The PDK used here is ASAP7 with modified .lib files: the timing, capacitance and power values were changed, while the .lef, .gds and wire RC files are unchanged. All results below are for the modified .lib, and differ from what the original PDK gives.

$ cat config.mk
export PLATFORM = asap7
export DESIGN_NAME = kalman_channel_scheduler
export DESIGN_NICKNAME = d
export VERILOG_FILES = /design/src/rtl/kalman_channel_scheduler.sv
export SDC_FILE = /design/constraint.sdc
export NUM_CORES = 1
export LEC_CHECK = 0
export ABC_AREA = 0
export BUFFER_PORTS_ARGS = -buffer_cell BUFx2_ASAP7_75t_R
export CORE_MARGIN = 1.5
export CORE_UTILIZATION = 64
export CORNER = TC
export DETAILED_ROUTE_END_ITERATION = 7
export PLACE_DENSITY = 0.87
export SETUP_SLACK_MARGIN = 20.0
export SLEW_MARGIN = 0
export SYNTH_ARGS = -nofsm -noshare
export SYNTH_HDL_FRONTEND = slang
export SYNTH_SLANG_ARGS = --single-unit
export TC_NLDM_LIB_FILES = /design/modified/asap7sc7p5t_AO_RVT_TT_nldm_211120.lib /design/modified/asap7sc7p5t_INVBUF_RVT_TT_nldm_220122.lib /design/modified/asap7sc7p5t_OA_RVT_TT_nldm_211120.lib /design/modified/asap7sc7p5t_SIMPLE_RVT_TT_nldm_211120.lib /design/modified/asap7sc7p5t_SEQ_RVT_TT_nldm_220123.lib
$ cat constraint.sdc
# times in ps, capacitances in fF
create_clock -name clk -period 490 [get_ports clk]
set_input_delay 49 -clock clk [delete_from_list [all_inputs] [get_ports clk]]
set_output_delay 49 -clock clk [all_outputs]
set_load 5 [all_outputs]
$ cat src/rtl/kalman_channel_scheduler.sv
// Round-robin scheduler sharing one Kalman update core across NUM_CH channels.
// Holds per-channel x/P and sequences the core via a start/done handshake.
module kalman_channel_scheduler #(
  parameter int NUM_CH = 4,
  parameter int CH_W = $clog2(NUM_CH),
  parameter int STATE_BITS = 16,
  parameter int VAR_BITS = 64,
  parameter logic [VAR_BITS-1:0] P_INIT = 64'h4000_0000,
  parameter int TIMEOUT = 64
) (
  input  logic                         clk,
  input  logic                         rst,
  input  logic [NUM_CH-1:0]            z_valid,
  input  logic [NUM_CH*STATE_BITS-1:0] z_data,
  output logic [NUM_CH-1:0]            z_ready,
  input  logic [NUM_CH-1:0]            chan_clr,
  output logic                         upd_start,
  output logic [STATE_BITS-1:0]        upd_x,
  output logic [VAR_BITS-1:0]          upd_P,
  output logic [STATE_BITS-1:0]        upd_z,
  input  logic                         upd_done,
  input  logic [STATE_BITS-1:0]        upd_x_new,
  input  logic [VAR_BITS-1:0]          upd_P_new,
  output logic                         est_valid,
  output logic [CH_W-1:0]              est_chan,
  output logic [STATE_BITS-1:0]        est_x,
  output logic                         err_timeout,
  output logic                         busy
);

  typedef enum logic [1:0] {
    IDLE, ISSUE, WAIT, WRITEBACK
  } state_t;

  localparam int CNT_W = $clog2(TIMEOUT) + 1;

  state_t state;
  logic [CH_W-1:0] rr_ptr;
  logic [CH_W-1:0] cur_ch;
  logic [CH_W-1:0] grant;
  logic [CH_W-1:0] idx;
  logic [CH_W-1:0] nxt_ch;
  logic [NUM_CH-1:0] elig;
  logic found;
  logic [CNT_W-1:0] cnt;
  logic pending_clr;
  logic timeout_hit;
  logic wb_ok;
  logic [STATE_BITS-1:0] x_new_q;
  logic [VAR_BITS-1:0] p_new_q;
  logic [STATE_BITS-1:0] bank_x [NUM_CH];
  logic [VAR_BITS-1:0] bank_p [NUM_CH];

  assign elig = z_valid & ~chan_clr;

  always_comb begin
    grant = rr_ptr;
    found = 1'b0;
    idx = '0;
    for (int k = 0; k < NUM_CH; k++) begin
      idx = CH_W'((int'(rr_ptr) + k) % NUM_CH);
      if (!found && elig[idx]) begin
        found = 1'b1;
        grant = idx;
      end
    end
  end

  always_comb begin
    z_ready = '0;
    if (state == IDLE && found)
      z_ready[grant] = 1'b1;
  end

  assign nxt_ch = (cur_ch == CH_W'(NUM_CH - 1)) ?
                  '0 : cur_ch + CH_W'(1);

  assign upd_start = (state == ISSUE);
  assign busy = (state != IDLE);
  assign timeout_hit = (state == WAIT) && !upd_done &&
                       (cnt == CNT_W'(TIMEOUT - 1));
  assign err_timeout = timeout_hit;
  // A clear on the in-flight channel, earlier or right now, kills the result
  assign wb_ok = (state == WRITEBACK) && !pending_clr &&
                 !chan_clr[cur_ch];
  assign est_valid = wb_ok;

  always_ff @(posedge clk) begin
    if (rst) begin
      state <= IDLE;
      rr_ptr <= '0;
      cur_ch <= '0;
      cnt <= '0;
      pending_clr <= 1'b0;
      upd_x <= '0;
      upd_P <= '0;
      upd_z <= '0;
      est_chan <= '0;
      est_x <= '0;
      x_new_q <= '0;
      p_new_q <= '0;
      for (int i = 0; i < NUM_CH; i++) begin
        bank_x[i] <= '0;
        bank_p[i] <= P_INIT;
      end
    end else begin
      unique case (state)
        IDLE: begin
          if (found) begin
            upd_z <= z_data[grant*STATE_BITS +: STATE_BITS];
            upd_x <= bank_x[grant];
            upd_P <= bank_p[grant];
            cur_ch <= grant;
            pending_clr <= 1'b0;
            state <= ISSUE;
          end
        end
        ISSUE: begin
          cnt <= '0;
          state <= WAIT;
        end
        WAIT: begin
          if (upd_done) begin
            x_new_q <= upd_x_new;
            p_new_q <= upd_P_new;
            if (!pending_clr && !chan_clr[cur_ch]) begin
              est_x <= upd_x_new;
              est_chan <= cur_ch;
            end
            state <= WRITEBACK;
          end else if (timeout_hit) begin
            rr_ptr <= nxt_ch;
            state <= IDLE;
          end else begin
            cnt <= cnt + CNT_W'(1);
          end
        end
        WRITEBACK: begin
          if (wb_ok) begin
            bank_x[cur_ch] <= x_new_q;
            bank_p[cur_ch] <= p_new_q;
          end
          rr_ptr <= nxt_ch;
          state <= IDLE;
        end
      endcase
      if ((state == ISSUE || state == WAIT) && chan_clr[cur_ch])
        pending_clr <= 1'b1;
      for (int i = 0; i < NUM_CH; i++) begin
        if (chan_clr[i]) begin
          bank_x[i] <= '0;
          bank_p[i] <= P_INIT;
        end
      end
    end
  end

endmodule

$ cat asap7_excerpts/config.mk
# From asap7/config.mk (excerpt)
# A value set with ?= is a default, which the design's own settings replace.
export DONT_USE_CELLS          = *x1p*_ASAP7* *xp*_ASAP7*
export DONT_USE_CELLS          += SDF* ICG*
export MIN_ROUTING_LAYER       ?= M2
export MIN_CLK_ROUTING_LAYER   ?= M4
export MAX_ROUTING_LAYER       ?= M7
$ cat asap7_excerpts/tech.lef
# From asap7/lef/asap7_tech_1x_201209.lef (excerpt)
LAYER M1
  TYPE ROUTING ;
  DIRECTION VERTICAL ;
  PITCH 0.036 ;
  WIDTH 0.018 ;
END M1
LAYER M2
  TYPE ROUTING ;
  DIRECTION HORIZONTAL ;
  WIDTH 0.018 ;
  PITCH 0.045 0.036 ;
END M2
LAYER M3
  TYPE ROUTING ;
  DIRECTION VERTICAL ;
  PITCH 0.036 ;
  WIDTH 0.018 ;
END M3
LAYER M4
  TYPE ROUTING ;
  DIRECTION HORIZONTAL ;
  PITCH 0.048 ;
  WIDTH 0.024 ;
END M4
LAYER M5
  TYPE ROUTING ;
  DIRECTION VERTICAL ;
  PITCH 0.048 ;
  WIDTH 0.024 ;
END M5
LAYER M6
  TYPE ROUTING ;
  DIRECTION HORIZONTAL ;
  PITCH 0.064 ;
  WIDTH 0.032 ;
END M6
LAYER M7
  TYPE ROUTING ;
  DIRECTION VERTICAL ;
  PITCH 0.064 ;
  WIDTH 0.032 ;
  TYPE ROUTING ;
  DIRECTION VERTICAL ;
END M7
# From asap7/lef/asap7sc7p5t_28_R_1x_220121a.lef (excerpt)
SITE asap7sc7p5t
  CLASS CORE ;
  SIZE 0.054 BY 0.270 ;
END asap7sc7p5t
$ cat asap7_excerpts/setRC.tcl
# From asap7/setRC.tcl (excerpt)
# Resistance in kohm and capacitance in fF, per um of wire. Final timing uses extracted values instead.
set_layer_rc -layer M2 -resistance 4.62311E-02 -capacitance 1.84542E-01
set_layer_rc -layer M3 -resistance 3.63251E-02 -capacitance 1.53955E-01
set_layer_rc -layer M4 -resistance 2.03083E-02 -capacitance 1.89434E-01
set_layer_rc -layer M5 -resistance 1.93005E-02 -capacitance 1.71593E-01
set_layer_rc -layer M6 -resistance 1.18619E-02 -capacitance 1.76146E-01
set_layer_rc -layer M7 -resistance 1.25311E-02 -capacitance 1.47030E-01
set_wire_rc -signal -resistance 3.23151E-02 -capacitance 1.73323E-01
set_wire_rc -clock -resistance 5.13971E-02 -capacitance 1.44549E-01
$ cat asap7_excerpts/modified/cells.lib
/* modified .lib: these are not the original PDK's values */
/* An excerpt, not the whole library; the values are the modified ones that the flow read. It holds,
   for a selection of cell families, the type with the most instances after synthesis of the first
   run. It also covers part of the worst setup path after synthesis of the first run. Some of that
   path's arcs have their delay table, with only the index points near the path's slews and loads.
   Of an arc's conditions, only those that set its delay on the path are kept. The other tables are
   samples, cut to their first index points. All files have the units and conditions of the first.
   Everything else is left out. */
/* /design/modified/asap7sc7p5t_AO_RVT_TT_nldm_211120.lib (modified) */
library (asap7sc7p5t_AO_RVT_TT_nldm_211120) {
  delay_model : table_lookup;
  capacitive_load_unit (1,ff);
  leakage_power_unit : "1pW";
  time_unit : "1ps";
  voltage_unit : "1V";
  nom_voltage : 0.7;
  lu_table_template (delay_template_7x7_x1) {
    variable_1 : input_net_transition;
    variable_2 : total_output_net_capacitance;
  }
  cell (AO21x1_ASAP7_75t_R) {
    area : 0.08748;
    leakage_power () {
      value : 163.8;
    }
    pin (Y) {
      direction : output;
      function : "(A1 * A2) + (B)";
      max_capacitance : 46.08;
    }
    pin (A1) {
      direction : input;
      capacitance : 0.528224;
      rise_capacitance : 0.528224;
      fall_capacitance : 0.520105;
    }
    pin (A2) {
      direction : input;
      capacitance : 0.541519;
      rise_capacitance : 0.541519;
      fall_capacitance : 0.541129;
    }
    pin (B) {
      direction : input;
      capacitance : 0.5422;
      rise_capacitance : 0.536284;
      fall_capacitance : 0.5422;
    }
  }
  cell (AO22x1_ASAP7_75t_R) {
    area : 0.13122;
    pin (Y) {
      direction : output;
      function : "(A1 * A2) + (B1 * B2)";
      max_capacitance : 46.08;
      timing () {
        related_pin : "B1";
        timing_sense : positive_unate;
        timing_type : combinational;
        when : "(!A1 * A2 * B2)";
        cell_fall (delay_template_7x7_x1) {
          index_1 ("5, 10, 20");
          index_2 ("0.72, 1.44, 2.88, 5.76");
          values ( \
            "23.5439, 26.6901, 31.9854, 41.4279", \
            "24.8257, 27.969, 33.2735, 42.7186", \
            "27.9792, 31.1253, 36.3913, 45.8458" \
          );
        }
      }
    }
    pin (A1) {
      direction : input;
      capacitance : 0.354622;
      rise_capacitance : 0.354622;
      fall_capacitance : 0.354099;
    }
    pin (A2) {
      direction : input;
      capacitance : 0.388147;
      rise_capacitance : 0.384046;
      fall_capacitance : 0.388147;
    }
    pin (B1) {
      direction : input;
      capacitance : 0.377085;
      rise_capacitance : 0.377085;
      fall_capacitance : 0.37201;
    }
    pin (B2) {
      direction : input;
      capacitance : 0.40227;
      rise_capacitance : 0.40227;
      fall_capacitance : 0.402077;
    }
  }
}
/* /design/modified/asap7sc7p5t_INVBUF_RVT_TT_nldm_220122.lib (modified) */
library (asap7sc7p5t_INVBUF_RVT_TT_nldm_211120) {
  lu_table_template (delay_template_7x7_x1) {
    variable_1 : input_net_transition;
    variable_2 : total_output_net_capacitance;
  }
  power_lut_template (power_template_7x7_x1) {
    variable_1 : input_transition_time;
    variable_2 : total_output_net_capacitance;
  }
  cell (BUFx2_ASAP7_75t_R) {
    area : 0.0729;
    leakage_power () {
      value : 181.447;
    }
    pin (Y) {
      direction : output;
      function : "A";
      max_capacitance : 92.16;
      timing () {
        related_pin : "A";
        timing_sense : positive_unate;
        timing_type : combinational;
        cell_fall (delay_template_7x7_x1) {
          index_1 ("10, 20");
          index_2 ("5.76, 11.52");
          values ( \
            "22.5056, 30.1518", \
            "25.2922, 33.019" \
          );
        }
      }
      internal_power () {
        related_pin : "A";
        rise_power (power_template_7x7_x1) {
          index_1 ("5, 10, 20");
          index_2 ("1.44, 2.88, 5.76");
          values ( \
            "0.125131, 0.131115, 0.136518", \
            "0.122507, 0.127994, 0.134113", \
            "0.117044, 0.120547, 0.124476" \
          );
        }
      }
    }
    pin (A) {
      direction : input;
      capacitance : 0.528936;
      rise_capacitance : 0.528936;
      fall_capacitance : 0.528888;
    }
  }
  cell (INVx1_ASAP7_75t_R) {
    area : 0.04374;
    leakage_power () {
      value : 73.1571;
    }
    pin (Y) {
      direction : output;
      function : "!A";
      max_capacitance : 46.08;
      timing () {
        related_pin : "A";
        timing_sense : negative_unate;
        timing_type : combinational;
        cell_fall (delay_template_7x7_x1) {
          index_1 ("5, 10");
          index_2 ("2.88, 5.76");
          values ( \
            "9.41623, 16.1451", \
            "10.6825, 17.3874" \
          );
        }
      }
    }
    pin (A) {
      direction : input;
      capacitance : 0.60133;
      rise_capacitance : 0.60133;
      fall_capacitance : 0.601058;
    }
  }
}
/* /design/modified/asap7sc7p5t_OA_RVT_TT_nldm_211120.lib (modified) */
library (asap7sc7p5t_OA_RVT_TT_nldm_211120) {
  lu_table_template (delay_template_7x7_x1) {
    variable_1 : input_net_transition;
    variable_2 : total_output_net_capacitance;
  }
  power_lut_template (power_template_7x7_x1) {
    variable_1 : input_transition_time;
    variable_2 : total_output_net_capacitance;
  }
  cell (OA222x2_ASAP7_75t_R) {
    area : 0.17496;
    pin (Y) {
      direction : output;
      function : "(A1 * B1 * C1) + (A1 * B1 * C2) + (A1 * B2 * C1) + (A1 * B2 * C2) + (A2 * B1 * C1) + (A2 * B1 * C2) + (A2 * B2 * C1) + (A2 * B2 * C2)";
      max_capacitance : 92.16;
      timing () {
        related_pin : "C1";
        timing_sense : positive_unate;
        timing_type : combinational;
        when : "(A1 * A2 * !B1 * B2 * !C2)";
        cell_fall (delay_template_7x7_x1) {
          index_1 ("10, 20, 40, 80");
          index_2 ("1.44, 2.88");
          values ( \
            "21.1444, 23.6634", \
            "23.1313, 25.6473", \
            "27.4859, 29.9836", \
            "34.7158, 37.3363" \
          );
        }
      }
    }
    pin (A1) {
      direction : input;
      capacitance : 0.512492;
      rise_capacitance : 0.512389;
      fall_capacitance : 0.512492;
    }
    pin (A2) {
      direction : input;
      capacitance : 0.474524;
      rise_capacitance : 0.468603;
      fall_capacitance : 0.474524;
    }
    pin (B1) {
      direction : input;
      capacitance : 0.473799;
      rise_capacitance : 0.473799;
      fall_capacitance : 0.46819;
    }
    pin (B2) {
      direction : input;
      capacitance : 0.434053;
      rise_capacitance : 0.433247;
      fall_capacitance : 0.434053;
    }
    pin (C1) {
      direction : input;
      capacitance : 0.477179;
      rise_capacitance : 0.477179;
      fall_capacitance : 0.470868;
    }
    pin (C2) {
      direction : input;
      capacitance : 0.448213;
      rise_capacitance : 0.448213;
      fall_capacitance : 0.447888;
    }
  }
  cell (OAI22x1_ASAP7_75t_R) {
    area : 0.1458;
    leakage_power () {
      value : 350.129;
    }
    pin (Y) {
      direction : output;
      function : "(!A1 * !A2) + (!B1 * !B2)";
      max_capacitance : 46.08;
      internal_power () {
        related_pin : "B2";
        when : "(!A1 * A2 * !B1)";
        rise_power (power_template_7x7_x1) {
          index_1 ("5, 10");
          index_2 ("0.72, 1.44, 2.88");
          values ( \
            "0.271845, 0.272438, 0.273541", \
            "0.267541, 0.267645, 0.270611" \
          );
        }
      }
    }
    pin (A1) {
      direction : input;
      capacitance : 0.931135;
      rise_capacitance : 0.917171;
      fall_capacitance : 0.931135;
    }
    pin (A2) {
      direction : input;
      capacitance : 1.05113;
      rise_capacitance : 1.05113;
      fall_capacitance : 1.04947;
    }
    pin (B1) {
      direction : input;
      capacitance : 0.851511;
      rise_capacitance : 0.85005;
      fall_capacitance : 0.851511;
    }
    pin (B2) {
      direction : input;
      capacitance : 0.975957;
      rise_capacitance : 0.975957;
      fall_capacitance : 0.962481;
    }
  }
}
/* /design/modified/asap7sc7p5t_SIMPLE_RVT_TT_nldm_211120.lib (modified) */
library (asap7sc7p5t_SIMPLE_RVT_TT_nldm_211120) {
  lu_table_template (delay_template_7x7_x1) {
    variable_1 : input_net_transition;
    variable_2 : total_output_net_capacitance;
  }
  cell (AND2x2_ASAP7_75t_R) {
    area : 0.08748;
    leakage_power () {
      value : 328.031;
    }
    pin (Y) {
      direction : output;
      function : "(A * B)";
      max_capacitance : 92.16;
      timing () {
        related_pin : "A";
        timing_sense : positive_unate;
        timing_type : combinational;
        cell_rise (delay_template_7x7_x1) {
          index_1 ("5, 10, 20");
          index_2 ("1.44, 2.88, 5.76");
          values ( \
            "14.1276, 16.7327, 21.2588", \
            "15.0082, 17.6054, 22.149", \
            "16.6866, 19.2794, 23.8113" \
          );
        }
      }
    }
    pin (A) {
      direction : input;
      capacitance : 0.570325;
      rise_capacitance : 0.570325;
      fall_capacitance : 0.554722;
    }
    pin (B) {
      direction : input;
      capacitance : 0.62106;
      rise_capacitance : 0.620709;
      fall_capacitance : 0.62106;
    }
  }
  cell (NAND2x1_ASAP7_75t_R) {
    area : 0.08748;
    leakage_power () {
      value : 182.471;
    }
    pin (Y) {
      direction : output;
      function : "(!A) + (!B)";
      max_capacitance : 46.08;
      timing () {
        related_pin : "A";
        timing_sense : negative_unate;
        timing_type : combinational;
        cell_rise (delay_template_7x7_x1) {
          index_1 ("5, 10");
          index_2 ("0.72, 1.44, 2.88");
          values ( \
            "5.60363, 7.2043, 10.3263", \
            "6.52995, 8.18316, 11.2947" \
          );
        }
      }
    }
    pin (A) {
      direction : input;
      capacitance : 0.930772;
      rise_capacitance : 0.930772;
      fall_capacitance : 0.896733;
    }
    pin (B) {
      direction : input;
      capacitance : 0.930911;
      rise_capacitance : 0.929512;
      fall_capacitance : 0.930911;
    }
  }
  cell (NOR2x1_ASAP7_75t_R) {
    area : 0.08748;
    leakage_power () {
      value : 99.296;
    }
    pin (Y) {
      direction : output;
      function : "(!A * !B)";
      max_capacitance : 46.08;
      timing () {
        related_pin : "A";
        timing_sense : negative_unate;
        timing_type : combinational;
        cell_rise (delay_template_7x7_x1) {
          index_1 ("5, 10, 20");
          index_2 ("2.88, 5.76");
          values ( \
            "11.7142, 19.012", \
            "12.7481, 20.0593", \
            "14.5676, 21.8972" \
          );
        }
      }
    }
    pin (A) {
      direction : input;
      capacitance : 1.16158;
      rise_capacitance : 1.11794;
      fall_capacitance : 1.16158;
    }
    pin (B) {
      direction : input;
      capacitance : 1.17993;
      rise_capacitance : 1.17993;
      fall_capacitance : 1.17706;
    }
  }
  cell (OR3x1_ASAP7_75t_R) {
    area : 0.08748;
    pin (Y) {
      direction : output;
      function : "(A) + (B) + (C)";
      max_capacitance : 46.08;
      timing () {
        related_pin : "A";
        timing_sense : positive_unate;
        timing_type : combinational;
        cell_fall (delay_template_7x7_x1) {
          index_1 ("20, 40, 80");
          index_2 ("1.44, 2.88, 5.76");
          values ( \
            "19.2809, 22.7109, 28.6902", \
            "22.5018, 25.9689, 31.932", \
            "27.2899, 30.855, 37.0411" \
          );
        }
      }
    }
    pin (A) {
      direction : input;
      capacitance : 0.680235;
      rise_capacitance : 0.680235;
      fall_capacitance : 0.677824;
    }
    pin (B) {
      direction : input;
      capacitance : 0.636021;
      rise_capacitance : 0.623004;
      fall_capacitance : 0.636021;
    }
    pin (C) {
      direction : input;
      capacitance : 0.63635;
      rise_capacitance : 0.622119;
      fall_capacitance : 0.63635;
    }
  }
  cell (OR4x1_ASAP7_75t_R) {
    area : 0.10206;
    leakage_power () {
      value : 147.453;
    }
    pin (Y) {
      direction : output;
      function : "(A) + (B) + (C) + (D)";
      max_capacitance : 46.08;
    }
    pin (A) {
      direction : input;
      capacitance : 0.685601;
      rise_capacitance : 0.685601;
      fall_capacitance : 0.681373;
    }
    pin (B) {
      direction : input;
      capacitance : 0.634633;
      rise_capacitance : 0.622235;
      fall_capacitance : 0.634633;
    }
    pin (C) {
      direction : input;
      capacitance : 0.629944;
      rise_capacitance : 0.617583;
      fall_capacitance : 0.629944;
    }
    pin (D) {
      direction : input;
      capacitance : 0.652317;
      rise_capacitance : 0.638011;
      fall_capacitance : 0.652317;
    }
  }
  cell (XOR2x2_ASAP7_75t_R) {
    area : 0.16038;
    leakage_power () {
      value : 366.121;
    }
    pin (Y) {
      direction : output;
      function : "(A * !B) + (!A * B)";
      max_capacitance : 92.16;
      timing () {
        related_pin : "A";
        timing_sense : positive_unate;
        timing_type : combinational;
        when : "!B";
        cell_rise (delay_template_7x7_x1) {
          index_1 ("5, 10, 20");
          index_2 ("1.44, 2.88");
          values ( \
            "13.2145, 15.4556", \
            "13.9065, 16.1461", \
            "15.1896, 17.4187" \
          );
        }
      }
    }
    pin (A) {
      direction : input;
      capacitance : 1.07738;
      rise_capacitance : 0.981802;
      fall_capacitance : 1.07738;
    }
    pin (B) {
      direction : input;
      capacitance : 1.13728;
      rise_capacitance : 1.13728;
      fall_capacitance : 1.12827;
    }
  }
}
/* /design/modified/asap7sc7p5t_SEQ_RVT_TT_nldm_220123.lib (modified) */
library (asap7sc7p5t_SEQ_RVT_TT_nldm_220123) {
  lu_table_template (delay_template_7x7) {
    variable_1 : input_net_transition;
    variable_2 : total_output_net_capacitance;
  }
  power_lut_template (passive_power_template_7x1) {
    variable_1 : input_transition_time;
  }
  cell (DFFHQNx1_ASAP7_75t_R) {
    area : 0.2916;
    leakage_power () {
      value : 477.853;
    }
    pin (QN) {
      direction : output;
      function : "IQN";
      max_capacitance : 46.08;
      timing () {
        related_pin : "CLK";
        timing_sense : non_unate;
        timing_type : rising_edge;
        cell_rise (delay_template_7x7) {
          index_1 ("5, 10");
          index_2 ("0.72, 1.44, 2.88");
          values ( \
            "28.6002, 31.5727, 36.4139", \
            "29.6529, 32.6287, 37.471" \
          );
        }
      }
    }
    pin (CLK) {
      direction : input;
      capacitance : 0.517462;
      rise_capacitance : 0.517169;
      fall_capacitance : 0.517462;
      internal_power () {
        when : "(!D * !QN)";
        fall_power (passive_power_template_7x1) {
          index_1 ("5, 10");
          values ( \
            "0.413163, 0.410692" \
          );
        }
      }
    }
    pin (D) {
      direction : input;
      capacitance : 0.609116;
      rise_capacitance : 0.609116;
      fall_capacitance : 0.60572;
    }
    ff (IQN,IQNN) {
      clocked_on : "CLK";
      next_state : "!D";
    }
  }
}
# results with the modified .lib
Cells and area after synthesis of the first run, for the excerpt's cell types
instances and area
  cell              count  total area (um^2)
  DFFHQNx1          528    153.965
  INVx1             454    19.858
  BUFx2             391    28.504
  OAI22x1           316    46.073
  OR4x1             164    16.738
  NAND2x1           112    9.798
  AO21x1            88     7.698
  AND2x2            36     3.149
  AO22x1            33     4.330
  NOR2x1            27     2.362
  OR3x1             12     1.050
  OA222x2           2      0.350
  XOR2x2            1      0.160
  other types (21)  534    69.007
  total             2698   363.042

Slew, load and delay along the worst setup path after synthesis of the first run
OpenSTA, ideal clock, no wires.

start of the path
  path kind = input to output
  arrival at the input port = 49.0 ps

arc by arc
  cell     arc    edges       input transition (ps)  fanout  load (fF)  cell delay (ps)  output arrival (ps)
  INVx1    A->Y   rise->fall  0.0                    5       3.10       8.7              57.7
  AO22x1   B1->Y  fall->fall  16.0                   4       2.44       33.5             91.2
  OA222x2  C1->Y  fall->fall  21.2                   1       0.62       22.0             113.2
  BUFx3    A->Y   fall->fall  7.0                    8       4.33       16.9             130.1
  BUFx3    A->Y   fall->fall  11.4                   10      5.49       19.3             149.4
  BUFx2    A->Y   fall->fall  13.4                   10      6.39       24.3             173.7
  OR3x1    A->Y   fall->fall  20.3                   2       2.32       21.4             195.2
  NOR2x1   A->Y   fall->rise  13.1                   1       5.00       18.7             213.9

at the end point
  arrival time = 213.9 ps
  data required time = 441.0 ps
  slack = 227.1 ps

# results with the modified .lib
==> out/results.txt, run 1 <==
Static Leakage: 0.568 uW
HPWL reported at the end of detailed placement: 4710 um
gp weighted congestion: 0.553
y dimension of the die: 26.8 um
detailed-route wire length per cell: 2.82 um
startpoint-to-endpoint class of the critical path: reg2out
status: complete, no violations
Site Rows: 87
worst slew slack as a fraction of its limit: 23.8%
Net Count, Synth: 2853
M3 wire length: 4000 um
DRC viols: 0
final setup skew: 9.38 ps
cell type contributing the most total cell area after synthesis: DFFHQNx1_ASAP7_75t_R
data arrival time of the critical path: 304 ps
shortest clock period the worst path allows after layout: 353 ps
synth cell count leaders: 528 x DFFHQNx1_ASAP7_75t_R, 454 x INVx1_ASAP7_75t_R, 391 x BUFx2_ASAP7_75t_R
leading post-synthesis cells by cell area: DFFHQNx1_ASAP7_75t_R 42%, OAI22x1_ASAP7_75t_R 13%, BUFx2_ASAP7_75t_R 7.9%, OA211x2_ASAP7_75t_R 6.1%, INVx1_ASAP7_75t_R 5.5%
number of levels the H-tree was split into: 1
Remaining Overflow, GRT: 0
final standard cell utilization of the core: 67.9%
Yosys top cell area share: 42.4%
maximum fanout count along the critical path: 37
Worst-Margin Slew: 244 ps
Psw: 891 uW
power per cell area: 6470 mW/mm^2
all-layer global routing usage: 13.1%
Syn. warnings: 1
Final Instance Count excl. Fillers: 2891
number of detailed-route iterations in the first pass: 4
Total Routed Length: 8160 um
Initial Util: 65.0%
total internal power: 1560 uW
CP endpoint kind: output port
Seq cells post-synth: 528
aggregate negative setup slack: 0 ps
Seq pwr share: 42.4%
area growth from synthesis to layout: 4.37%
Post-CTS Hold Buffers: 80
TritonCTS clock tree: built
final hold violations: 0
period utilization: 72.0%
sequential area share after synthesis: 42.4%
vias after detailed routing: 25000
via density per instance: 8.63
violation count after the first detailed-routing iteration: 580
Post-CTS Setup Inserts: 0
buffer cell driving the clock tree root: BUFx8_ASAP7_75t_R
M4 routed WL: 1200 um
post-synth cell types: 34
pre-CTS worst setup slack: 144 ps
cts bufs inserted: 29
count of clock tree sinks: 528
Resized Gates After CTS: 0
maximum ir drop on the vdd rail: 0.00287 V
source-to-sink clock delay at the later pin of the worst-skew pair: 80 ps
part of the power in combinational logic: 24.9%
fmax: 2830 MHz
Max Transition Viols Final: 0
count of input and output buffers: 276
core region area: 558 um^2
ratio of cells with drive above 1 in the final layout: 35.1%
number of max-capacitance violations reported: 0
classification of the worst-slack hold path: in2reg
NumNets Final: 2849
maximum number of pins on one net before global-route repair: 175
I/O pin count: 277
Clk pwr share: 32.7%
ANT nets after route: 0
count leader, synth: DFFHQNx1_ASAP7_75t_R
Worst Setup Slack, final: 137 ps
setup repair after global routing missed its margin: false
via count of the first global-routing pass: 23200
Switching Fraction: 36.4%
mean cell area of the mapped netlist: 0.135 um^2
global-route wire length before repair: 12500 um
Clock Path Buffers: 3
post-synthesis cell area: 363 um^2
final antenna diode count: 0
placed instance count: 2752
required time reported for the critical path endpoint: 441 ps
post-route M2 wirelength: 2760 um
# setup viols final: 0
Die ar.: 719 um^2
Clock Pin Slew Worst Setup and Hold Paths: 18 ps
Synth Flop Type: DFFHQNx1_ASAP7_75t_R
synthesized netlist cell count: 2698
ys async rst share: 0%
Die Width: 26.8 um
type of element launching the critical path: flop
stage by stage:
| step | power [uW] | cell area [um^2] | hold slack, ps |
|---|---|---|---|
| 6_report | 2450 | 379 | 3.30 |
| 5_1_grt | 2510 | 379 | 0.00761 |
| 4_1_cts | 2450 | 379 | 0.552 |
| 3_5_place_dp | 1660 | 361 | 30.1 |
| 3_3_place_gp | 1660 | 361 | 30.0 |
| 2_1_floorplan | 1590 | 363 | 29.5 |
routing by layer:
layer | part of all wire (%) | GRT usage, %
M4 | 15 | 3.40
M2 | 34 | 30.6
M3 | 49 | 27.1
M7 | 0 | 0
M5 | 2.3 | 2.13
M6 | 0 | 0
cells in the final DEF, fill, tap and decap left out, types with 8 or more instances in the layout:
cell and count:
AO21x1_ASAP7_75t_R 88, INVx1_ASAP7_75t_R 453, OR4x1_ASAP7_75t_R 164, BUFx2_ASAP7_75t_R 362, AO222x2_ASAP7_75t_R 17, BUFx6f_ASAP7_75t_R 18
OA21x2_ASAP7_75t_R 169, OAI22x1_ASAP7_75t_R 316, AND2x2_ASAP7_75t_R 36, INVx4_ASAP7_75t_R 8, OA211x2_ASAP7_75t_R 189, AO22x1_ASAP7_75t_R 33
BUFx16f_ASAP7_75t_R 26, OR3x1_ASAP7_75t_R 12, DFFHQNx1_ASAP7_75t_R 528, NAND2x1_ASAP7_75t_R 112, AO211x2_ASAP7_75t_R 80, AND3x1_ASAP7_75t_R 11
BUFx3_ASAP7_75t_R 9, NOR2x1_ASAP7_75t_R 27
power by group through the flow:
| stage | combinational, uW | sequential, uW | clock [uW] |
|---|---|---|---|
| 2_1_floorplan | 531 | 1060 | 0 |
| 3_3_place_gp | 589 | 1070 | 0 |
| 3_5_place_dp | 595 | 1070 | 0 |
| 4_1_cts | 606 | 1040 | 799 |
| 5_1_grt | 634 | 1040 | 834 |
| 6_report | 611 | 1040 | 801 |
worst max-delay path, stage by stage (launching register included):
cell and delay, ps:
DFFHQNx1_ASAP7_75t_R 46, INVx2_ASAP7_75t_R 13, OR3x1_ASAP7_75t_R 20, AO32x2_ASAP7_75t_R 39
AO21x2_ASAP7_75t_R 60, NOR2x1_ASAP7_75t_R 14, BUFx2_ASAP7_75t_R 23
area by class of cell:
class	count	area (um^2)
fillers	2601	179
multi-input cells	1286	157
flip-flops and latches	528	154
repair buffers	391	30.3
inverters	458	20.1
clock buffers	35	9.52
well taps	174	5.07
clock inverters	19	2.46
kinds of logic after synthesis:
family / share of synthesized area, %
AO/OA/AOI/OAI: 33.5
buffers and inverters: 14.2
flip-flops: 42.4
AND/OR/NAND/NOR: 9.79
XOR/XNOR: 0.0442
flip-flops by register name, indices dropped and copies added (netlist names), 7 cells and up:
| signal | count |
|---|---|
| x_new_q | 16 |
| upd_x | 16 |
| upd_P | 64 |
| upd_z | 16 |
| bank_x | 64 |
| cnt | 7 |
| est_x | 16 |
| bank_p | 256 |
| p_new_q | 64 |
path summary, 6_finish.rpt:
kind         slack [ps]             to  depth (start not counted)     startpoint
max                 137     z_ready[2]                          6      rr_ptr[0]
min                   3     p_new_q[1]                          3   upd_P_new[1]
max reg2reg         189      upd_P[46]                          6      rr_ptr[0]
min reg2reg          30  bank_p[0][47]                          1  bank_p[0][47]
Note: power is estimated with default switching activity, not from simulation.
==> inputs of run 2 (changes only) <==
--- a/config.mk
+++ b/config.mk
@@ -8,10 +8,10 @@
 export ABC_AREA = 0
 export BUFFER_PORTS_ARGS = -buffer_cell BUFx2_ASAP7_75t_R
 export CORE_MARGIN = 1.5
-export CORE_UTILIZATION = 64
+export CORE_UTILIZATION = 60
 export CORNER = TC
 export DETAILED_ROUTE_END_ITERATION = 7
-export PLACE_DENSITY = 0.87
+export PLACE_DENSITY = 0.82
 export SETUP_SLACK_MARGIN = 20.0
 export SLEW_MARGIN = 0
 export SYNTH_ARGS = -nofsm -noshare
==> constraint.sdc (replaced) <==
# times in ps, capacitances in fF
create_clock -name clk -period 350 [get_ports clk]
set_input_delay 35 -clock clk [delete_from_list [all_inputs] [get_ports clk]]
set_output_delay 35 -clock clk [all_outputs]
set_load 5 [all_outputs]
# results with the modified .lib
==> run 2 against run 1 <==
Net effect:
- the run now ends with slew limit, setup timing unresolved
- global-route usage fell by 0.56 points
- combinational power up 44%
- clock skew decreased by 1.2 ps
- via count is 1.4% higher
- cell count up 3.7%
- critical path type is now reg2reg
- first-iteration DRC count is 15% higher
- critical path depth up 1
- wire length rose by 0.86%
- total power up 40%
- sequential cell count stayed put
- sequential power rose by 40%
- cell area grew 2.1%
==> out/results.txt, run 2 (same netlist as run 1, synthesis figures left out) <==
status: finished with violations (was complete, no violations)
failing checks: slew limit, setup timing
Worst Setup Slack, final: -9.69 ps (was 137 ps)
Clock Path Buffers: 3 (unchanged)
setup repair after global routing missed its margin: false (unchanged)
power per cell area: 8840 mW/mm^2 (was 6470 mW/mm^2)
cell family with the largest share of critical-path delay: compound AO/OA/AOI/OAI gates (unchanged)
placed instance count: 2773 (was 2752)
HPWL reported at the end of detailed placement: 4860 um (was 4710 um)
number of detailed-route iterations in the first pass: 4 (unchanged)
worst slew slack as a fraction of its limit: -11.8% (was 23.8%)
Die Width: 27.6 um (was 26.8 um)
final antenna diode count: 0 (unchanged)
M2 global-route usage: 29.1% (was 30.6%)
number of max-capacitance violations reported: 0 (unchanged)
Clk pwr share: 31.8% (was 32.7%)
number of flip-flops in the largest register: 256 (unchanged)
buffer cell driving the clock tree root: BUFx8_ASAP7_75t_R (unchanged)
Critical Path Max Stage Delay: 75 ps (was 60 ps)
series of cell instances along the critical path: INVx2 > OR3x1 > AO32x2 > BUFx6f > AO211x2 > AO21x1 > OA211x2 (was INVx2 > OR3x1 > AO32x2 > AO21x2 > NOR2x1 > BUFx2)
fmax: 2780 MHz
part of the power in combinational logic: 25.6% (was 24.9%)
Max Transition Viols Final: 37 (was 0)
ANT nets after route: 0 (unchanged)
placed instance area: 363 um^2 (was 361 um^2)
violation count after the first detailed-routing iteration: 668 (was 580)
via density per instance: 8.44 (was 8.63)
Total Power: 3420 uW (was 2450 uW)
Seq pwr share: 42.6% (was 42.4%)
period utilization: 103%
count of input and output buffers: 276 (unchanged)
final setup skew: 8.20 ps (was 9.38 ps)
Site Rows: 90 (was 87)
maximum ir drop on the vdd rail: 0.00493 V (was 0.00287 V)
maximum fanout count along the critical path: 80 (was 37)
Switching Fraction: 35.8% (was 36.4%)
final hold violations: 0 (unchanged)
Die ar.: 762 um^2 (was 719 um^2)
required time reported for the critical path endpoint: 414 ps (was 441 ps)
routing usage on M3: 25.6% (was 27.1%)
Remaining Overflow, GRT: 0 (unchanged)
type of element launching the critical path: flop (unchanged)
data arrival time of the critical path: 424 ps (was 304 ps)
count of buffering cells on the critical path with inverters included: 2 (unchanged)
y dimension of the die: 27.6 um (was 26.8 um)
shortest clock period the worst path allows after layout: 360 ps
Initial Util: 60.8% (was 65.0%)
M4 routed WL: 1160 um (was 1200 um)
core region area: 597 um^2 (was 558 um^2)
maximum number of pins on one net before global-route repair: 192 (was 175)
commonest cells after routing, fill and taps aside: 527 x DFFHQNx1_ASAP7_75t_R, 453 x INVx1_ASAP7_75t_R, 449 x BUFx2_ASAP7_75t_R (was 528 x DFFHQNx1_ASAP7_75t_R, 453 x INVx1_ASAP7_75t_R, 362 x BUFx2_ASAP7_75t_R)
total internal power: 2190 uW (was 1560 uW)
final cell area excluding filler cells: 387 um^2 (was 379 um^2)
I/O pin count: 277 (unchanged)
classification of the worst-slack hold path: in2reg (unchanged)
Static Leakage: 0.581 uW (was 0.568 uW)
Worst Hold Margin: 1.87 ps (was 3.30 ps)
most frequent standard cell in the layout excluding fill and tap cells: DFFHQNx1_ASAP7_75t_R (unchanged)
# setup viols final: 16 (was 0)
DRC viols: 0 (unchanged)
post-route M2 wirelength: 2850 um (was 2760 um)
number of levels the H-tree was split into: 1 (unchanged)
gp weighted congestion: 0.564 (was 0.553)
Final Instance Count excl. Fillers: 2997 (was 2891)
Max stage delay cell, worst path: AO211x2_ASAP7_75t_R (was AO21x2_ASAP7_75t_R)
Clock Pin Slew Worst Setup and Hold Paths: 19 ps (was 18 ps)
cts bufs inserted: 28 (was 29)
Total Routed Length: 8230 um (was 8160 um)
all-layer global routing usage: 12.5% (was 13.1%)
via count of the first global-routing pass: 23300 (was 23200)
TritonCTS clock tree: built (unchanged)
source-to-sink clock delay at the later pin of the worst-skew pair: 78 ps (was 80 ps)
Psw: 1230 uW (was 891 uW)
vias after detailed routing: 25300 (was 25000)
register with the highest flop count: bank_p (unchanged)
global-route wire length before repair: 12600 um (was 12500 um)
startpoint-to-endpoint class of the critical path: reg2reg (was reg2out)
M4 GRT Util: 3.83% (was 3.40%)
count of clock tree sinks: 528 (unchanged)
CP endpoint kind: flop (was output port)
most congested layer reported by global routing: M2 (unchanged)
Worst-Margin Slew: 358 ps (was 244 ps)
area growth from synthesis to layout: 6.59% (was 4.37%)
ratio of cells with drive above 1 in the final layout: 37.5% (was 35.1%)
M3 wire length: 3980 um (was 4000 um)
NumNets Final: 2950 (was 2849)
detailed-route wire length per cell: 2.75 um (was 2.82 um)
==> run 2: cell count changes in the layout (fill, tap and decap cells not counted), sizes merged <==
| cell | before | now |
|---|---|---|
| INV | 474 | 472 |
| CKINVDC | 3 | 0 |
| BUF | 426 | 531 |
==> run 2: cell type report <==
type                       count  area, um^2
clock buffer                  38        9.61
clock inverter                14        1.31
sequential                   528         154
fill                        2767         210
multi-input combinational   1286         157
inverter                     458        20.1
tap                          180        5.25
timing repair buffer         493        39.2
==> run 2: layer usage <==
layer	vias up	share of wire (%)
M1	9390	-
M2	13600	35
M3	2078	48
M4	247	14
M5	2	2.9
M6	0	0
M7	-	0
==> run 2: power groups by stage <==
stage / clock network (uW) / registers (uW) / logic, uW
2_1_floorplan: 0 / 1480 / 744
3_3_place_gp: 0 / 1490 / 832
3_5_place_dp: 0 / 1500 / 838
4_1_cts: 1080 / 1460 / 866
5_1_grt: 1130 / 1460 / 909
6_report: 1090 / 1460 / 877
==> run 2: worst paths after layout <==
path | startpoint | endpoint | slack (ps) | cells after the start
setup / recovery | rr_ptr[0] | upd_P[60] | -10 | 7
setup reg to reg | rr_ptr[0] | upd_P[60] | -10 | 7
hold reg to reg | bank_x[2][11] | bank_x[2][11] | 30 | 1
hold / removal | upd_P_new[60] | p_new_q[60] | 2 | 4
==> run 2: worst register-to-register path, stage by stage, from the launching register on <==
cell                  delay (ps)
DFFHQNx2_ASAP7_75t_R          43
INVx2_ASAP7_75t_R             13
OR3x1_ASAP7_75t_R             13
AO32x2_ASAP7_75t_R            31
BUFx6f_ASAP7_75t_R            22
AO211x2_ASAP7_75t_R          189
AO21x1_ASAP7_75t_R            18
OA211x2_ASAP7_75t_R           17
==> run 2: what timing repair did <==
item,CTS,global route
pin swaps,1,0
endpoints found under the hold margin,99,5
setup endpoints to repair,3,2
gates resized for setup,2,2
setup buffers,2,2
hold buffers,161,5
==> run 2: metrics by stage <==
stage / setup WS (ps) / util (%) / setup TNS, ps
after floorplan: 107 / - / 0
after global placement: 64.7 / 60.7 / 0
after detailed placement: 57.3 / 60.7 / 0
after CTS: 19.3 / 64.6 / 0
after global routing: 21.5 / 64.8 / 0
final: -9.69 / 64.8 / -75.8
==> inputs of run 3 (changes only) <==
--- a/config.mk
+++ b/config.mk
@@ -6,14 +6,13 @@
 export NUM_CORES = 1
 export LEC_CHECK = 0
 export ABC_AREA = 0
-export BUFFER_PORTS_ARGS = -buffer_cell BUFx2_ASAP7_75t_R
+export BUFFER_PORTS_ARGS = -buffer_cell BUFx4_ASAP7_75t_R
 export CORE_MARGIN = 1.5
 export CORE_UTILIZATION = 60
 export CORNER = TC
 export DETAILED_ROUTE_END_ITERATION = 7
 export PLACE_DENSITY = 0.82
 export SETUP_SLACK_MARGIN = 20.0
-export SLEW_MARGIN = 0
 export SYNTH_ARGS = -nofsm -noshare
 export SYNTH_HDL_FRONTEND = slang
 export SYNTH_SLANG_ARGS = --single-unit
# results with the modified .lib
==> run 3 against run 2 <==
Net effect:
- the flow now finishes without violations
- critical path depth shrank 1
- clock skew grew 2.3 ps
- cell count shrank 0.10%
- global-route usage grew 0.18 points
- sequential share of layout area shrank 0.77 points
- hold slack gained 5.3 ps
- clock power is essentially flat
- total power grew 1.6%
- via count grew 0.74%
- register-to-register slack gained 66 ps
- fmax grew 13%
==> out/results.txt, run 3 (same netlist as run 1, synthesis figures left out) <==
maximum number of pins on one net before global-route repair: 89 (was 192)
count of input and output buffers: 276 (unchanged)
via count of the first global-routing pass: 23600 (was 23300)
Critical Path Max Stage Delay: 46 ps (was 75 ps)
final setup skew: 10.5 ps (was 8.20 ps)
Die Width: 27.6 um (unchanged)
Max Transition Viols Final: 0 (was 37)
NumNets Final: 2947 (was 2950)
classification of the worst-slack hold path: in2reg (unchanged)
fmax: 3140 MHz (was 2780 MHz)
final cell area excluding filler cells: 395 um^2 (was 387 um^2)
Clock Pin Slew Worst Setup and Hold Paths: 15 ps (was 19 ps)
M4 routed WL: 1130 um (was 1160 um)
type of element launching the critical path: flop (unchanged)
Remaining Overflow, GRT: 0 (unchanged)
Die ar.: 762 um^2 (unchanged)
ratio of cells with drive above 1 in the final layout: 37.4% (was 37.5%)
Worst Hold Margin: 7.12 ps (was 1.87 ps)
worst slew slack as a fraction of its limit: 23.9% (was -11.8%)
HPWL reported at the end of detailed placement: 4920 um (was 4860 um)
I/O pin count: 277 (unchanged)
TritonCTS clock tree: built (unchanged)
area growth from synthesis to layout: 8.69% (was 6.59%)
cts bufs inserted: 28 (unchanged)
cell family with the largest share of critical-path delay: compound AO/OA/AOI/OAI gates (unchanged)
DRC viols: 0 (unchanged)
shortest clock period the worst path allows after layout: 318 ps (was 360 ps)
maximum fanout count along the critical path: 13 (was 80)
count of filler cells inserted in the layout: 2753 (was 2767)
via density per instance: 8.52 (was 8.44)
aggregate negative setup slack: 0 ps (was -75.8 ps)
number of detailed-route iterations in the first pass: 4 (unchanged)
most frequent standard cell in the layout excluding fill and tap cells: DFFHQNx1_ASAP7_75t_R (unchanged)
Max stage delay cell, worst path: AO222x2_ASAP7_75t_R (was AO211x2_ASAP7_75t_R)
gp weighted congestion: 0.564 (about the same)
Clk pwr share: 31.8% (about the same)
y dimension of the die: 27.6 um (unchanged)
part of the power in combinational logic: 26.3% (was 25.6%)
required time reported for the critical path endpoint: 315 ps (was 414 ps)
area of the multi-input gates: 158 um^2 (was 157 um^2)
Initial Util: 60.8% (unchanged)
M3 wire length: 4060 um (was 3980 um)
total internal power: 2220 uW (was 2190 uW)
final antenna diode count: 0 (unchanged)
core region area: 597 um^2 (unchanged)
placed instance area: 371 um^2 (was 363 um^2)
number of levels the H-tree was split into: 1 (unchanged)
Psw: 1250 uW (was 1230 uW)
buffer cell driving the clock tree root: BUFx8_ASAP7_75t_R (unchanged)
status: complete, no violations (was finished with violations)
commonest cells after routing, fill and taps aside: 527 x DFFHQNx1_ASAP7_75t_R, 453 x INVx1_ASAP7_75t_R, 316 x OAI22x1_ASAP7_75t_R (was 527 x DFFHQNx1_ASAP7_75t_R, 453 x INVx1_ASAP7_75t_R, 449 x BUFx2_ASAP7_75t_R)
Static Leakage: 0.603 uW (was 0.581 uW)
flop-to-flop setup slack: 56 ps (was -10 ps)
final hold violations: 0 (unchanged)
post-route M2 wirelength: 2890 um (was 2850 um)
# setup viols final: 0 (was 16)
period utilization: 91.0% (was 103%)
Site Rows: 90 (unchanged)
violation count after the first detailed-routing iteration: 547 (was 668)
Worst-Margin Slew: 244 ps (was 358 ps)
power per cell area: 8800 mW/mm^2 (was 8840 mW/mm^2)
vias after detailed routing: 25500 (was 25300)
number of flip-flops in the largest register: 256 (unchanged)
Clock Path Buffers: 3 (unchanged)
Switching Fraction: 36.1% (was 35.8%)
CP endpoint kind: output port (was flop)
Total Power: 3470 uW (was 3420 uW)
maximum ir drop on the vdd rail: 0.00401 V (was 0.00493 V)
data arrival time of the critical path: 283 ps (was 424 ps)
Seq pwr share: 41.9% (was 42.6%)
ANT nets after route: 0 (unchanged)
final standard cell utilization of the core: 66.1% (was 64.8%)
global-route wire length before repair: 12800 um (was 12600 um)
count of buffering cells on the critical path with inverters included: 2 (unchanged)
register with the highest flop count: bank_p (unchanged)
area used by sequential logic in the layout: 154 um^2 (unchanged)
count of clock tree sinks: 528 (unchanged)
series of cell instances along the critical path: AO32x1 > AO222x2 > OR3x2 > BUFx4f > NOR2x1 > BUFx4 (was INVx2 > OR3x1 > AO32x2 > BUFx6f > AO211x2 > AO21x1 > OA211x2)
source-to-sink clock delay at the later pin of the worst-skew pair: 78 ps (about the same)
setup repair after global routing missed its margin: false (unchanged)
number of max-capacitance violations reported: 0 (unchanged)
all-layer global routing usage: 12.7% (was 12.5%)
detailed-route wire length per cell: 2.79 um (was 2.75 um)
Total Routed Length: 8360 um (was 8230 um)
startpoint-to-endpoint class of the critical path: reg2out (was reg2reg)
[run 3: cell types whose count changed in the layout (fill, tap and decap cells not counted)]
cell,previous run,this run
BUFx3_ASAP7_75t_R,23,22
AO21x1_ASAP7_75t_R,88,89
BUFx24_ASAP7_75t_R,2,0
INVx6_ASAP7_75t_R,3,4
INVx5_ASAP7_75t_R,3,4
INVx3_ASAP7_75t_R,4,6
INVx4_ASAP7_75t_R,5,7
BUFx2_ASAP7_75t_R,449,163
CKINVDCx6p67_ASAP7_75t_R,0,1
BUFx4_ASAP7_75t_R,0,276
BUFx6f_ASAP7_75t_R,20,22
[run 3: worst reg2reg max path, stage by stage (launching register included)]
cell and delay [ps]:
DFFHQNx2_ASAP7_75t_R 45, INVx2_ASAP7_75t_R 14, OR3x1_ASAP7_75t_R 13, AO32x2_ASAP7_75t_R 35
BUFx6f_ASAP7_75t_R 47, AO211x2_ASAP7_75t_R 93, AO21x1_ASAP7_75t_R 17, OA211x2_ASAP7_75t_R 16
[run 3: power by group through the flow]
stage	registers, uW	logic (uW)	clock network, uW
floorplan	1480	744	0
CTS	1460	907	1100
global placement	1500	872	0
finish	1460	915	1100
detailed placement	1500	879	0
global route	1460	950	1150
[run 3: metal layers]
metal	track usage, %	up-vias	part of all wire [%]
M7	0	-	0.012
M6	0	2	0.072
M5	2.58	8	3.1
M4	3.65	265	13
M3	26.0	2044	49
M2	29.4	13800	35
M1	-	9386	-
[run 3: path summary, 6_finish.rpt]
check                        to          start  cells past startpoint
setup / recovery     z_ready[1]      rr_ptr[0]                      6
hold / removal      pending_clr            rst                      3
setup reg to reg       upd_x[1]      rr_ptr[0]                      7
hold reg to reg   bank_p[2][52]  bank_p[2][52]                      1
[run 3: area by class of cell]
type | count | share of cell area [%]
flip-flops and latches | 528 | 39.0
multi-input cells | 1287 | 39.9
clock inverters | 21 | 0.558
clock buffers | 31 | 2.29
repair buffers | 489 | 11.8
well taps | 180 | 1.33
inverters | 458 | 5.10
[run 3: timing repair]
action,in CTS,in global routing
hold buffers,159,3
resized for setup,1,2
endpoints found under the setup margin,3,3
hold endpoints to repair,103,4
cloned,1,0
setup buffers,0,5
pin swaps,0,1
[run 3: through the flow]
stage                     setup WS (ps)  std cells
after floorplan                     107       2698
after global placement             55.4       2774
after detailed placement           51.3       2774
after CTS                          13.3       2986
after global routing               24.7       2994
final                              31.6       2994
